<file path="config.mk">
export PLATFORM = ihp-sg13g2
export DESIGN_NAME = cond_logic_unit
export DESIGN_NICKNAME = d
export VERILOG_FILES = /design/src/rtl/cond_logic_unit.sv
export SDC_FILE = /design/constraint.sdc
export NUM_CORES = 1
export LEC_CHECK = 0
export ABC_AREA = 1
export BUFFER_PORTS_ARGS = -buffer_cell sg13g2_buf_2
export CAP_MARGIN = 20
export CORE_AREA = 20 20 83 86
export DETAILED_ROUTE_END_ITERATION = 16
export DIE_AREA = 0 0 103 106
export PLACE_DENSITY = 0.35
export SLEW_MARGIN = 0
export SYNTH_ARGS = -nofsm -noshare
export SYNTH_HDL_FRONTEND = slang
export SYNTH_SLANG_ARGS = --single-unit
</file>
<file path="constraint.sdc">
create_clock -name clk -period 1.1 [get_ports clk]
set_clock_uncertainty 0.15 [all_clocks]
set_input_delay 0.165 -clock clk [delete_from_list [all_inputs] [get_ports clk]]
set_output_delay 0.165 -clock clk [all_outputs]
set_load 0.005 [all_outputs]
</file>
<file path="src/rtl/cond_logic_unit.sv">
// Conditional-execution unit: evaluates the condition field against the
// architectural flags, gates the write strobes and registers the updated flags.
module cond_logic_unit (
  input  logic       clk,
  input  logic       reset,
  input  logic [3:0] Cond,
  input  logic [3:0] ALUFlags,
  input  logic [3:0] prevFlags,
  input  logic [1:0] FlagW,
  input  logic       PCS,
  input  logic       RegW,
  input  logic       MemW,
  output logic       PCSrc,
  output logic       RegWrite,
  output logic       MemWrite,
  output logic       CondEx,
  output logic [3:0] FlagsX
);

  typedef enum logic [3:0] {
    EQ = 4'b0000, NE = 4'b0001, CS = 4'b0010, CC = 4'b0011,
    MI = 4'b0100, PL = 4'b0101, VS = 4'b0110, VC = 4'b0111,
    HI = 4'b1000, LS = 4'b1001, GE = 4'b1010, LT = 4'b1011,
    GT = 4'b1100, LE = 4'b1101, AL = 4'b1110, NV = 4'b1111
  } cond_t;

  logic       n, z, c, v;
  logic [1:0] nz_next, cv_next;

  assign {n, z, c, v} = prevFlags;

  always_comb begin
    CondEx = 1'b0;
    case (cond_t'(Cond))
      EQ: CondEx = z;
      NE: CondEx = ~z;
      CS: CondEx = c;
      CC: CondEx = ~c;
      MI: CondEx = n;
      PL: CondEx = ~n;
      VS: CondEx = v;
      VC: CondEx = ~v;
      HI: CondEx = c & ~z;
      LS: CondEx = ~(c & ~z);
      GE: CondEx = (n == v);
      LT: CondEx = (n != v);
      GT: CondEx = ~z & (n == v);
      LE: CondEx = z | (n != v);
      AL: CondEx = 1'b1;
      NV: CondEx = 1'b1;
      default: CondEx = 1'b0;
    endcase
  end

  assign PCSrc    = PCS  & CondEx;
  assign RegWrite = RegW & CondEx;
  assign MemWrite = MemW & CondEx;

  assign nz_next = (FlagW[1] & CondEx) ? ALUFlags[3:2] : prevFlags[3:2];
  assign cv_next = (FlagW[0] & CondEx) ? ALUFlags[1:0] : prevFlags[1:0];

  always_ff @(posedge clk or negedge reset) begin
    if (!reset) FlagsX <= '0;
    else        FlagsX <= {nz_next, cv_next};
  end

endmodule

</file>
=== Yosys cells after proc, flatten, opt, wreduce, memory -nomap -nowiden ===
Cells that the tools add are included.

* Register bits: 4
* Input bits: 19
* Output and inout bits: 8
* Logic and storage cells: 36

* Eq/ne operators: 17
* Mux-type cells: 3
* Bitwise logic cells: 13
* Reduce and logical (&&, ||, !) cells: 2

{| class="wikitable"
|+ Operator list
! cell !! number
|-
| equality test 4 bit, second input constant || 8
|-
| equality test 4 x 3 -> 1 bit, second input constant || 4
|-
| one-hot mux 1 bit (15 select lines) || 1
|-
| equality test 4 x 2 -> 1 bit, second input constant || 2
|-
| AND 1 bit || 7
|-
| inverter 1 bit || 5
|-
| equality test 4 x 1 -> 1 bit, second input constant || 1
|-
| zero test 4 bit || 1
|-
| 2-to-1 mux 2 bit || 2
|-
| OR reduction 2 bit || 1
|-
| equality test 1 bit || 1
|-
| != test 1 bit || 1
|-
| bitwise OR 1 bit || 1
|}

=== Logic depth before layout (Yosys ltp) ===
Gate-level depths: netlist of run 1.

* Depth after elaboration: 6
* Mapped depth: 11
* Gate-level depth less buffers: 11

=== Worst setup path before layout of run 1 ===
Ideal clock, no wire load.

* Path kind: input port to output port
* From: input prevFlags[1]
* To: output MemWrite
* Arrival: 0.717 ns
* Data required time: 0.785 ns
* Slack: 0.068 ns
* Cell stages on the path: 8
* Buffers on the path: 0
* Cells stage by stage: inv_1 o21ai_1 nand2_1 nand2_1 nand3_1 nand2_2 nand2_2 and2_1

* Longest elaborated chain between the ends: 4
* Elaborated cells on any way between the ends: 5
* Those cells by class: mux: 1; bitwise: 4

{| class="wikitable"
|+ Ends and longest elaborated chain
! item !! line !! RTL
|-
| start: declaration || 8 || <nowiki>input logic [3:0] prevFlags,</nowiki>
|-
| AND 1 bit || 43, 44 ||
|-
| inverter 1 bit || 44 || <nowiki>LS: CondEx = ~(c & ~z);</nowiki>
|-
| one-hot mux 1 bit (15 select lines) * || 34 || <nowiki>case (cond_t'(Cond))</nowiki>
|-
| net CondEx || 16 || <nowiki>output logic CondEx,</nowiki>
|-
| AND 1 bit * || 57 || <nowiki>assign MemWrite = MemW & CondEx;</nowiki>
|-
| end: declaration || 15 || <nowiki>output logic MemWrite,</nowiki>
|}

Mark *: on every way through the listed nets, which the timed path passes. The rest lies on a longest branch.

=== Final worst setup path of run 1 ===
* From: input prevFlags[0]
* To: output MemWrite

* Longest elaborated chain between the ends: 4
* Elaborated cells on any way between the ends: 7
* Those cells by class: eq/ne: 2; mux: 1; bitwise: 4

{| class="wikitable"
|+ Ends and longest elaborated chain
! item !! line
|-
| equality test 1 bit / != test 1 bit (equally long branches) || -
|-
| AND 1 bit / bitwise OR 1 bit (equally long branches) || 47, 48
|-
| one-hot mux 1 bit (15 select lines) * || 34
|-
| AND 1 bit * || 57
|}

Every way passes the cells marked *; elsewhere a longest branch is shown, timed or not.

==> flow_summary.yaml, run 1 <==
clock_network:
  cts-root-buf: "buf_2"
  cts_max_level: 1
  max-clock-path-buffers: 2
  cts_tree: "done"
  cts.clk_slew.worst_paths_ns: 0.03
  numCtsBuffers: 3
  cts_sinks: 4
route:
  wl_per_cell_um: 18.75
  drc_errors: 0
  drt-pass1-iter-count: 2
  drtAntennaViolNets: 0
  routed_wl_um: 1781
  vias: 437
  viasPerCell: 4.600
  dr.first_iter.drc_count: 28
timing:
  rsz0062_at_grt: "true"
  drv_fanout: 0
  timing.final.crit_share: 1.026
  setup_viol: 4
  max_freq_ghz: 0.8862
  hold_viol: 0
  fin_crit_ns: 1.128
  maxSlewViolCount: 0
  fin_hold_ws_ns: 0.05350
  fin_ws_ns: -0.02844
  relSlewSlack: 0.9573
  tightestPinTransition_ns: 0.1071
finish:
  nNetsFinal: 116
  regMostFlops: "FlagsX"
  area_growth_syn_to_layout_pct: 75.80
  largest_register_ffs: 4
  drive_gt1_frac: 0.4000
  nFillCells: 287
  final-seq-area_um2: 196.0
  multiInputGateArea_um2: 388.3
  largestRegisters: "FlagsX (4)"
  antenna_cells: 0
logic_synthesis:
  syn-cell-area_um2: 622.3
  synthesis.nets: 75
  synth.largest_area_cell: "dfrbpq_1"
  ys_seq_area_frac: 0.3149
  syn_inst: 56
  synthDistinctLibCells: 11
  ys_warn_count: 1
  netlist.area_leader.share: 0.3149
  ys_ff_latch: 4
  postSynthAreaPerCell_um2: 11.11
  ys_top_cells_by_area: "dfrbpq_1, nand2_1, nand3_1"
power_and_ir_drop:
  switchingPower_mw: 0.09390
  p_per_area_nw_per_um2: 406.8
  p_comb_frac: 0.322
  p_int_mw: 0.3510
  clkPwrFrac: 0.199
  p_seq_frac: 0.479
  peakVddDrop_mv: 0.8068
  cellLeakagePower_nw: 169.8
  power.total_mw: 0.4450
  sw_frac_of_total: 0.2110
floorplanning:
  die-area_um2: 10920
  dieHeight_um: 106
  row_count: 16
  core_um2: 3774
  start_util: 0.1649
  die_w_um: 103
  taps: 0
  ios: 27
worst_setup_path:
  end_kind: "primary output"
  critPathRequiredTime_ns: 0.78
  cp-startpoint: "prevFlags[0]"
  crit_end: "MemWrite"
  crit_arrival_ns: 0.81
  start_kind: "primary input"
  cp_max_fo: 5
  critPathKind: "primary input to primary output"
placement:
  gp_congestion: 0.4950
  place_hpwl_um: 1570
  place.port_buffers: 26
hold_path:
  min_from: "ALUFlags[3]"
  hp-class: "primary input to flip-flop"
grt:
  track_usage: 0.02601
  grt_max_degree: 7
  grt_first_pass_wirelength_um: 3045
  grt-ovfl-total: 0
  grt_pass1_vias: 473
  antenna_found_initial: 0
run:
  maxCapViolations: 0
status:
  violations: "setup timing"
  status: "finished with violations"
worst min-delay path by stage:
stage                     cells past startpoint             endpoint  slack (ns)
after floorplan                               0  FlagsX[0]$_DFF_PN0_        0.11
after global placement                        3  FlagsX[1]$_DFF_PN0_        0.20
after detailed placement                      3  FlagsX[2]$_DFF_PN0_        0.20
after CTS                                     3  FlagsX[2]$_DFF_PN0_        0.05
after global routing                          3  FlagsX[2]$_DFF_PN0_        0.06
final                                         3  FlagsX[3]$_DFF_PN0_        0.05
per-stage QoR:
stage / area [um2] / utilization / setup slack [ns] / cells / setup TNS [ns]
6_report: 1094 / 0.2899 / -0.02844 / 95 / -0.1056
5_1_grt: 1094 / 0.2899 / -0.1161 / 95 / -0.8221
4_1_cts: 1061 / 0.2813 / -0.06354 / 95 / -0.2410
3_5_place_dp: 930.8 / 0.2466 / -0.1287 / 91 / -0.8616
2_1_floorplan: 622.3 / - / 0.06758 / 56 / 0
3_3_place_gp: 930.8 / 0.2466 / -0.1147 / 91 / -0.7913
power groups by stage:
stage / Sequential (mW) / Combinational [mW] / Clock, mW
final: 0.213 / 0.143 / 0.0884
after global routing: 0.215 / 0.161 / 0.0985
after CTS: 0.213 / 0.140 / 0.0894
after detailed placement: 0.215 / 0.120 / 0
after global placement: 0.215 / 0.120 / 0
after floorplan: 0.216 / 0.0477 / 0
metal layers:
layer,vias up,wire length (um),GRT usage
Metal4,0,10,0
Metal2,177,948,0.06989
Metal5,-,0,0
Metal1,258,-,-
Metal3,2,822,0.03884
area by class of cell:
class / instances / share of cell area
clock buffer: 3 / 0.02488
multi-input combinational: 45 / 0.3549
sequential: 4 / 0.1791
timing repair buffer: 36 / 0.4030
inverter: 7 / 0.03814
cells by family after synthesis:
kind of cell	share of synthesized area
xor+xnor	0.02332
buf+inv	0.06122
compound gates	0.02915
flops	0.3149
simple gates	0.5714
synth_stat cells (all sizes together):
master  number
a21oi        1
and2         3
nand3       11
o21ai        1
nor2b        2
dfrbpq       4
nor2         2
xnor2        1
inv          7
nand2       24
what timing repair did:
action	CTS	global route
gates resized for setup	7	4
gates cloned	0	0
hold buffers	0	0
setup endpoints to repair	4	8
setup buffers	1	0
pin swaps	8	6
worst max-delay path, stage by stage:
cell and delay (ns):
buf_16 0.06, xnor2_1 0.10, nand3_1 0.08, nand2_1 0.06, nor2b_2 0.03, nor2b_2 0.05, nand2_2 0.06, nand2_2 0.05
and2_1 0.09, buf_2 0.07
cells in the final DEF (no fill, tap or decap):
master / n
buf_2: 24
nand2_1: 20
nand3_1: 11
buf_1: 9
inv_1: 5
dfrbpq_1: 4
nand2_2: 4
buf_8: 4
and2_1: 3
nor2_1: 2
nor2b_2: 2
inv_2: 2
buf_16: 2
xnor2_1: 1
o21ai_1: 1
a21oi_1: 1
(Power assumes the default switching activity.)
==> run 2, diff against run 1 <==
Settings changed: HOLD_SLACK_MARGIN set to 0.1.
==> run 2 against run 1 <==
  * The run still ends with setup timing unresolved
  * Global-route usage increased by 0.13 points
  * Combinational power increased by 11%
  * Via count increased by 8.7%
  * Final area increased by 10%
  * Largest power group unchanged
  * Wire length increased by 4.1%
  * Clock power about the same
  * Count of clock-buffer cells in the layout unchanged
  * Critical path depth unchanged
  * Power increased by 3.5%
  * Largest cell class unchanged
==> flow_summary.yaml, run 2 (synthesized netlist as in run 1, its figures left out) <==
status:
  status: "finished with violations"
  violations: "setup timing"
floorplanning:
  dieHeight_um: 106
  ios: 27
  taps: 0
  start_util: 0.1649
  die-area_um2: 10920
  core_um2: 3774
  row_count: 16
  die_w_um: 103
route:
  wl_per_cell_um: 18.18
  viasPerCell: 4.657
  drt-pass1-iter-count: 2
  vias: 475
  drtAntennaViolNets: 0
  routed_wl_um: 1854
  drc_errors: 0
  dr.first_iter.drc_count: 33
finish:
  nFillCells: 282
  final_common_cell: "buf_2"
  largest_register_ffs: 4
  regMostFlops: "FlagsX"
  drive_gt1_frac: 0.3725
  largestRegisters: "FlagsX (4)"
  area_growth_syn_to_layout_pct: 94.17
  antenna_cells: 0
  utilization: 0.3202
  final_cell_mix: "buf_2, nand2_1, nand3_1"
  nNetsFinal: 123
timing:
  tightestPinTransition_ns: 0.1074
  timing.final.crit_share: 1.026
  rsz0062_at_grt: "true"
  drv_fanout: 0
  fin_ws_ns: -0.02861
  maxSlewViolCount: 0
  hold_viol: 0
  tns_ns: -0.1061
  setup_viol: 4
  fin_crit_ns: 1.129
  max_freq_ghz: 0.8860
  relSlewSlack: 0.9572
hold_path:
  hp-class: "primary input to flip-flop"
worst_setup_path:
  cp-startpoint: "prevFlags[0]"
  crit_chain: "buf_16 > xnor2_1 > nand3_1 > nand2_1 > nor2b_2 > nor2b_2 > nand2_2 > nand2_2 > and2_1 > buf_2"
  end_kind: "primary output"
  crit_arrival_ns: 0.81
  critPathRequiredTime_ns: 0.78
  critPathSlowestCell: "xnor2_1"
  start_kind: "primary input"
  crit_end: "MemWrite"
  critPathKind: "primary input to primary output"
  cp_max_fo: 5
  cpPeakStageDelay_ns: 0.10
clock_network:
  cts_tree: "done"
  cts_max_level: 1
  cts-root-buf: "buf_2"
  max-clock-path-buffers: 2
  cts_sinks: 4
  cts.clk_slew.worst_paths_ns: 0.03
  numCtsBuffers: 3
grt:
  grt_first_pass_wirelength_um: 3232
  grt_pass1_vias: 509
  antenna_found_initial: 0
  track_usage: 0.02736
  grt-ovfl-total: 0
  grt_max_degree: 7
placement:
  gp_congestion: 0.4950
  place_hpwl_um: 1570
  place.port_buffers: 26
run:
  maxCapViolations: 0
power_and_ir_drop:
  cellLeakagePower_nw: 164.7
  peakVddDrop_mv: 0.8081
  p_per_area_nw_per_um2: 381.1
run 2: worst min-delay path by stage:
stage / slack (ns) / to / cells after the start / startpoint
after CTS: 0.11 / FlagsX[3]$_DFF_PN0_ / 4 / prevFlags[3]
after detailed placement: 0.20 / FlagsX[2]$_DFF_PN0_ / 3 / ALUFlags[2]
final: 0.11 / FlagsX[3]$_DFF_PN0_ / 4 / prevFlags[3]
after global placement: 0.20 / FlagsX[1]$_DFF_PN0_ / 3 / ALUFlags[1]
after floorplan: 0.11 / FlagsX[0]$_DFF_PN0_ / 0 / reset
after global routing: 0.13 / FlagsX[2]$_DFF_PN0_ / 4 / prevFlags[2]
run 2: per-layer routing:
layer / GRT usage / wire, um
Metal2: 0.07310 / 984
Metal4: 0 / 16
Metal3: 0.04115 / 853
Metal5: 0 / 0
run 2: cell type report:
type,instances,area [um2],area share
Clock buffer,3,27.22,0.02252
Inverter,7,41.73,0.03453
Multi-Input combinational cell,45,388.3,0.3213
Timing Repair Buffer,43,555.2,0.4595
Sequential cell,4,196.0,0.1622
run 2: critical path: cells and delay by family:
kind,cells,cell delay (ns)
buf+inv,2,0.13
xor+xnor,1,0.10
simple gates,7,0.42
run 2: what timing repair did:
item,in CTS,in global routing
gates resized for setup,7,4
pin swaps,8,6
hold endpoints to repair,8,0
setup buffers,1,0
setup endpoints to repair,4,8
hold buffers,7,0
run 2: through the flow:
stage	hold slack [ns]	area, um2	power [mW]	worst slack [ns]	std cells
6_report	0.1062	1208	0.4605	-0.02861	102
5_1_grt	0.1328	1208	0.4910	-0.1161	102
4_1_cts	0.1072	1176	0.4584	-0.06354	102
3_5_place_dp	0.1956	930.8	0.3345	-0.1287	91
3_3_place_gp	0.1998	930.8	0.3346	-0.1147	91
2_1_floorplan	0.1120	622.3	0.2633	0.06758	56
run 2: power breakdown:
group	switching [mW]	internal (mW)	total (mW)
logic	0.0590	0.0998	0.159
clock network	0.0352	0.0531	0.0884
registers	0.00190	0.211	0.213
total	0.0961	0.364	0.461
==> run 3, diff against run 2 <==
Settings changed: PLACE_DENSITY 0.35 to 0.33.
==> run 3 against run 2 <==
  * The run still ends with setup timing unresolved
  * Via count shrank 6.9%
  * Clock power down 0.7%
  * Sequential share of layout area decreased by 0.45 points
  * Hold slack hardly changed
  * Sequential power about the same
  * Global-route usage increased by 0.058 points
  * Die area unchanged
  * Fmax down 1.8%
  * Non-clock buffer count is 2 higher
  * Critical endpoint is now PCSrc
  * Count of clock-buffer cells in the layout did not move
  * Combinational power grew 3%
==> flow_summary.yaml, run 3 (synthesized netlist as in run 1, its figures left out) <==
timing:
  drv_fanout: 0
  maxSlewViolCount: 0
  relSlewSlack: 0.9589
  setup_viol: 5
  max_freq_ghz: 0.8705
  tightestPinTransition_ns: 0.1031
  timing.final.crit_share: 1.044
  fin_ws_ns: -0.04878
  rsz0062_at_grt: "true"
  tns_ns: -0.1834
  fin_crit_ns: 1.149
  hold_viol: 0
  fin_hold_ws_ns: 0.1062
finish:
  drive_gt1_frac: 0.4135
  area_growth_syn_to_layout_pct: 99.71
  regMostFlops: "FlagsX"
  largest_register_ffs: 4
  nNetsFinal: 125
  antenna_cells: 0
  final_cell_mix: "buf_2, nand2_1, nand3_1, buf_1"
  largestRegisters: "FlagsX (4)"
  final_common_cell: "buf_2"
  design_area_um2: 1243
hold_path:
  hp-class: "primary input to flip-flop"
worst_setup_path:
  critPathRequiredTime_ns: 0.78
  critPathKind: "primary input to primary output"
  end_kind: "primary output"
  cp-startpoint: "prevFlags[3]"
  start_kind: "primary input"
  crit_arrival_ns: 0.83
  crit_end: "PCSrc"
  cp_max_fo: 5
status:
  violations: "setup timing"
  status: "finished with violations"
route:
  drtAntennaViolNets: 0
  viasPerCell: 4.250
  wl_metal2_um: 1101
  wl_per_cell_um: 18.24
  vias: 442
  routed_wl_um: 1897
  drt-pass1-iter-count: 3
  drc_errors: 0
  route.metal4.wl_um: 0
  wl_metal3_um: 795
  dr.first_iter.drc_count: 17
grt:
  antenna_found_initial: 0
  grt-ovfl-total: 0
  grt_max_degree: 7
  grt_first_pass_wirelength_um: 3297
  grt_pass1_vias: 530
  track_usage: 0.02794
floorplanning:
  row_count: 16
  ios: 27
  taps: 0
  core_um2: 3774
  start_util: 0.1649
  die_w_um: 103
  die-area_um2: 10920
  dieHeight_um: 106
placement:
  dpl_cell_area_um2: 930.8
  place.port_buffers: 26
  gp_congestion: 0.5021
  place_hpwl_um: 1602
clock_network:
  cts_sinks: 4
  cts_tree: "done"
  cts_max_level: 1
  cts.clk_slew.worst_paths_ns: 0.03
  max-clock-path-buffers: 2
  numCtsBuffers: 3
  cts-root-buf: "buf_2"
power_and_ir_drop:
  sw_frac_of_total: 0.2132
  p_comb_frac: 0.353
  p_seq_frac: 0.458
  p_int_mw: 0.3659
  cellLeakagePower_nw: 165.4
  p_per_area_nw_per_um2: 374.3
  switchingPower_mw: 0.09918
  clkPwrFrac: 0.189
  peakVddDrop_mv: 0.8484
run:
  maxCapViolations: 0
-- run 3: changes by cell type in the layout (fill, tap and decap cells not counted), sizes merged --
cell	previous run	this run
buf	39	41
-- run 3: repair_timing --
item                                    in CTS  in global routing
resized for setup                           13                  9
hold endpoints to repair                     8                  0
setup buffers                                2                  2
pin swaps                                   11                  3
endpoints found under the setup margin       4                  8
hold buffers                                 7                  0
-- run 3: stage by stage --
stage / setup slack, ns / cells / util / total power, mW
floorplan: 0.06758 / 56 / - / 0.2633
detailed placement: -0.1216 / 91 / 0.2466 / 0.3349
CTS: -0.06378 / 103 / 0.3207 / 0.4649
global route: -0.1294 / 104 / 0.3293 / 0.4977
global placement: -0.1171 / 91 / 0.2466 / 0.3350
finish: -0.04878 / 104 / 0.3293 / 0.4652
-- run 3: power groups by stage --
stage	logic (mW)	clock network (mW)	registers, mW
final	0.164	0.0878	0.213
after global routing	0.183	0.100	0.215
after CTS	0.162	0.0899	0.213
after detailed placement	0.120	0	0.215
after global placement	0.120	0	0.215
after floorplan	0.0477	0	0.216
-- run 3: layout make-up --
cell class                      instances  area, um2
Timing Repair Buffer                   45      560.7
Multi-Input combinational cell         45      399.2
Inverter                                7      59.88
Sequential cell                         4      196.0
Fill cell                             272       2531
Clock buffer                            3      27.22
-- run 3: worst min-delay path by stage --
stage               slack [ns]         start  cells after the start             endpoint
finish                    0.11  prevFlags[3]                      4  FlagsX[3]$_DFF_PN0_
global route              0.13  prevFlags[2]                      4  FlagsX[2]$_DFF_PN0_
CTS                       0.10  prevFlags[3]                      4  FlagsX[3]$_DFF_PN0_
detailed placement        0.19   ALUFlags[2]                      3  FlagsX[2]$_DFF_PN0_
global placement          0.20   ALUFlags[0]                      3  FlagsX[0]$_DFF_PN0_
floorplan                 0.11         reset                      0  FlagsX[0]$_DFF_PN0_
-- run 3: per-layer routing --
metal	up-vias	global-route usage	share of wire
Metal3	0	0.03884	0.42
Metal4	0	0	0
Metal1	276	-	-
Metal5	-	0	0
Metal2	166	0.07908	0.58
-- run 3: critical path: stages --
cell and delay [ns]:
buf_8 0.06, inv_2 0.03, nand2_2 0.03, nand3_1 0.10, nand3_1 0.07, nand3_1 0.12, nand2_2 0.05, nand2_2 0.07
and2_1 0.08, buf_2 0.07
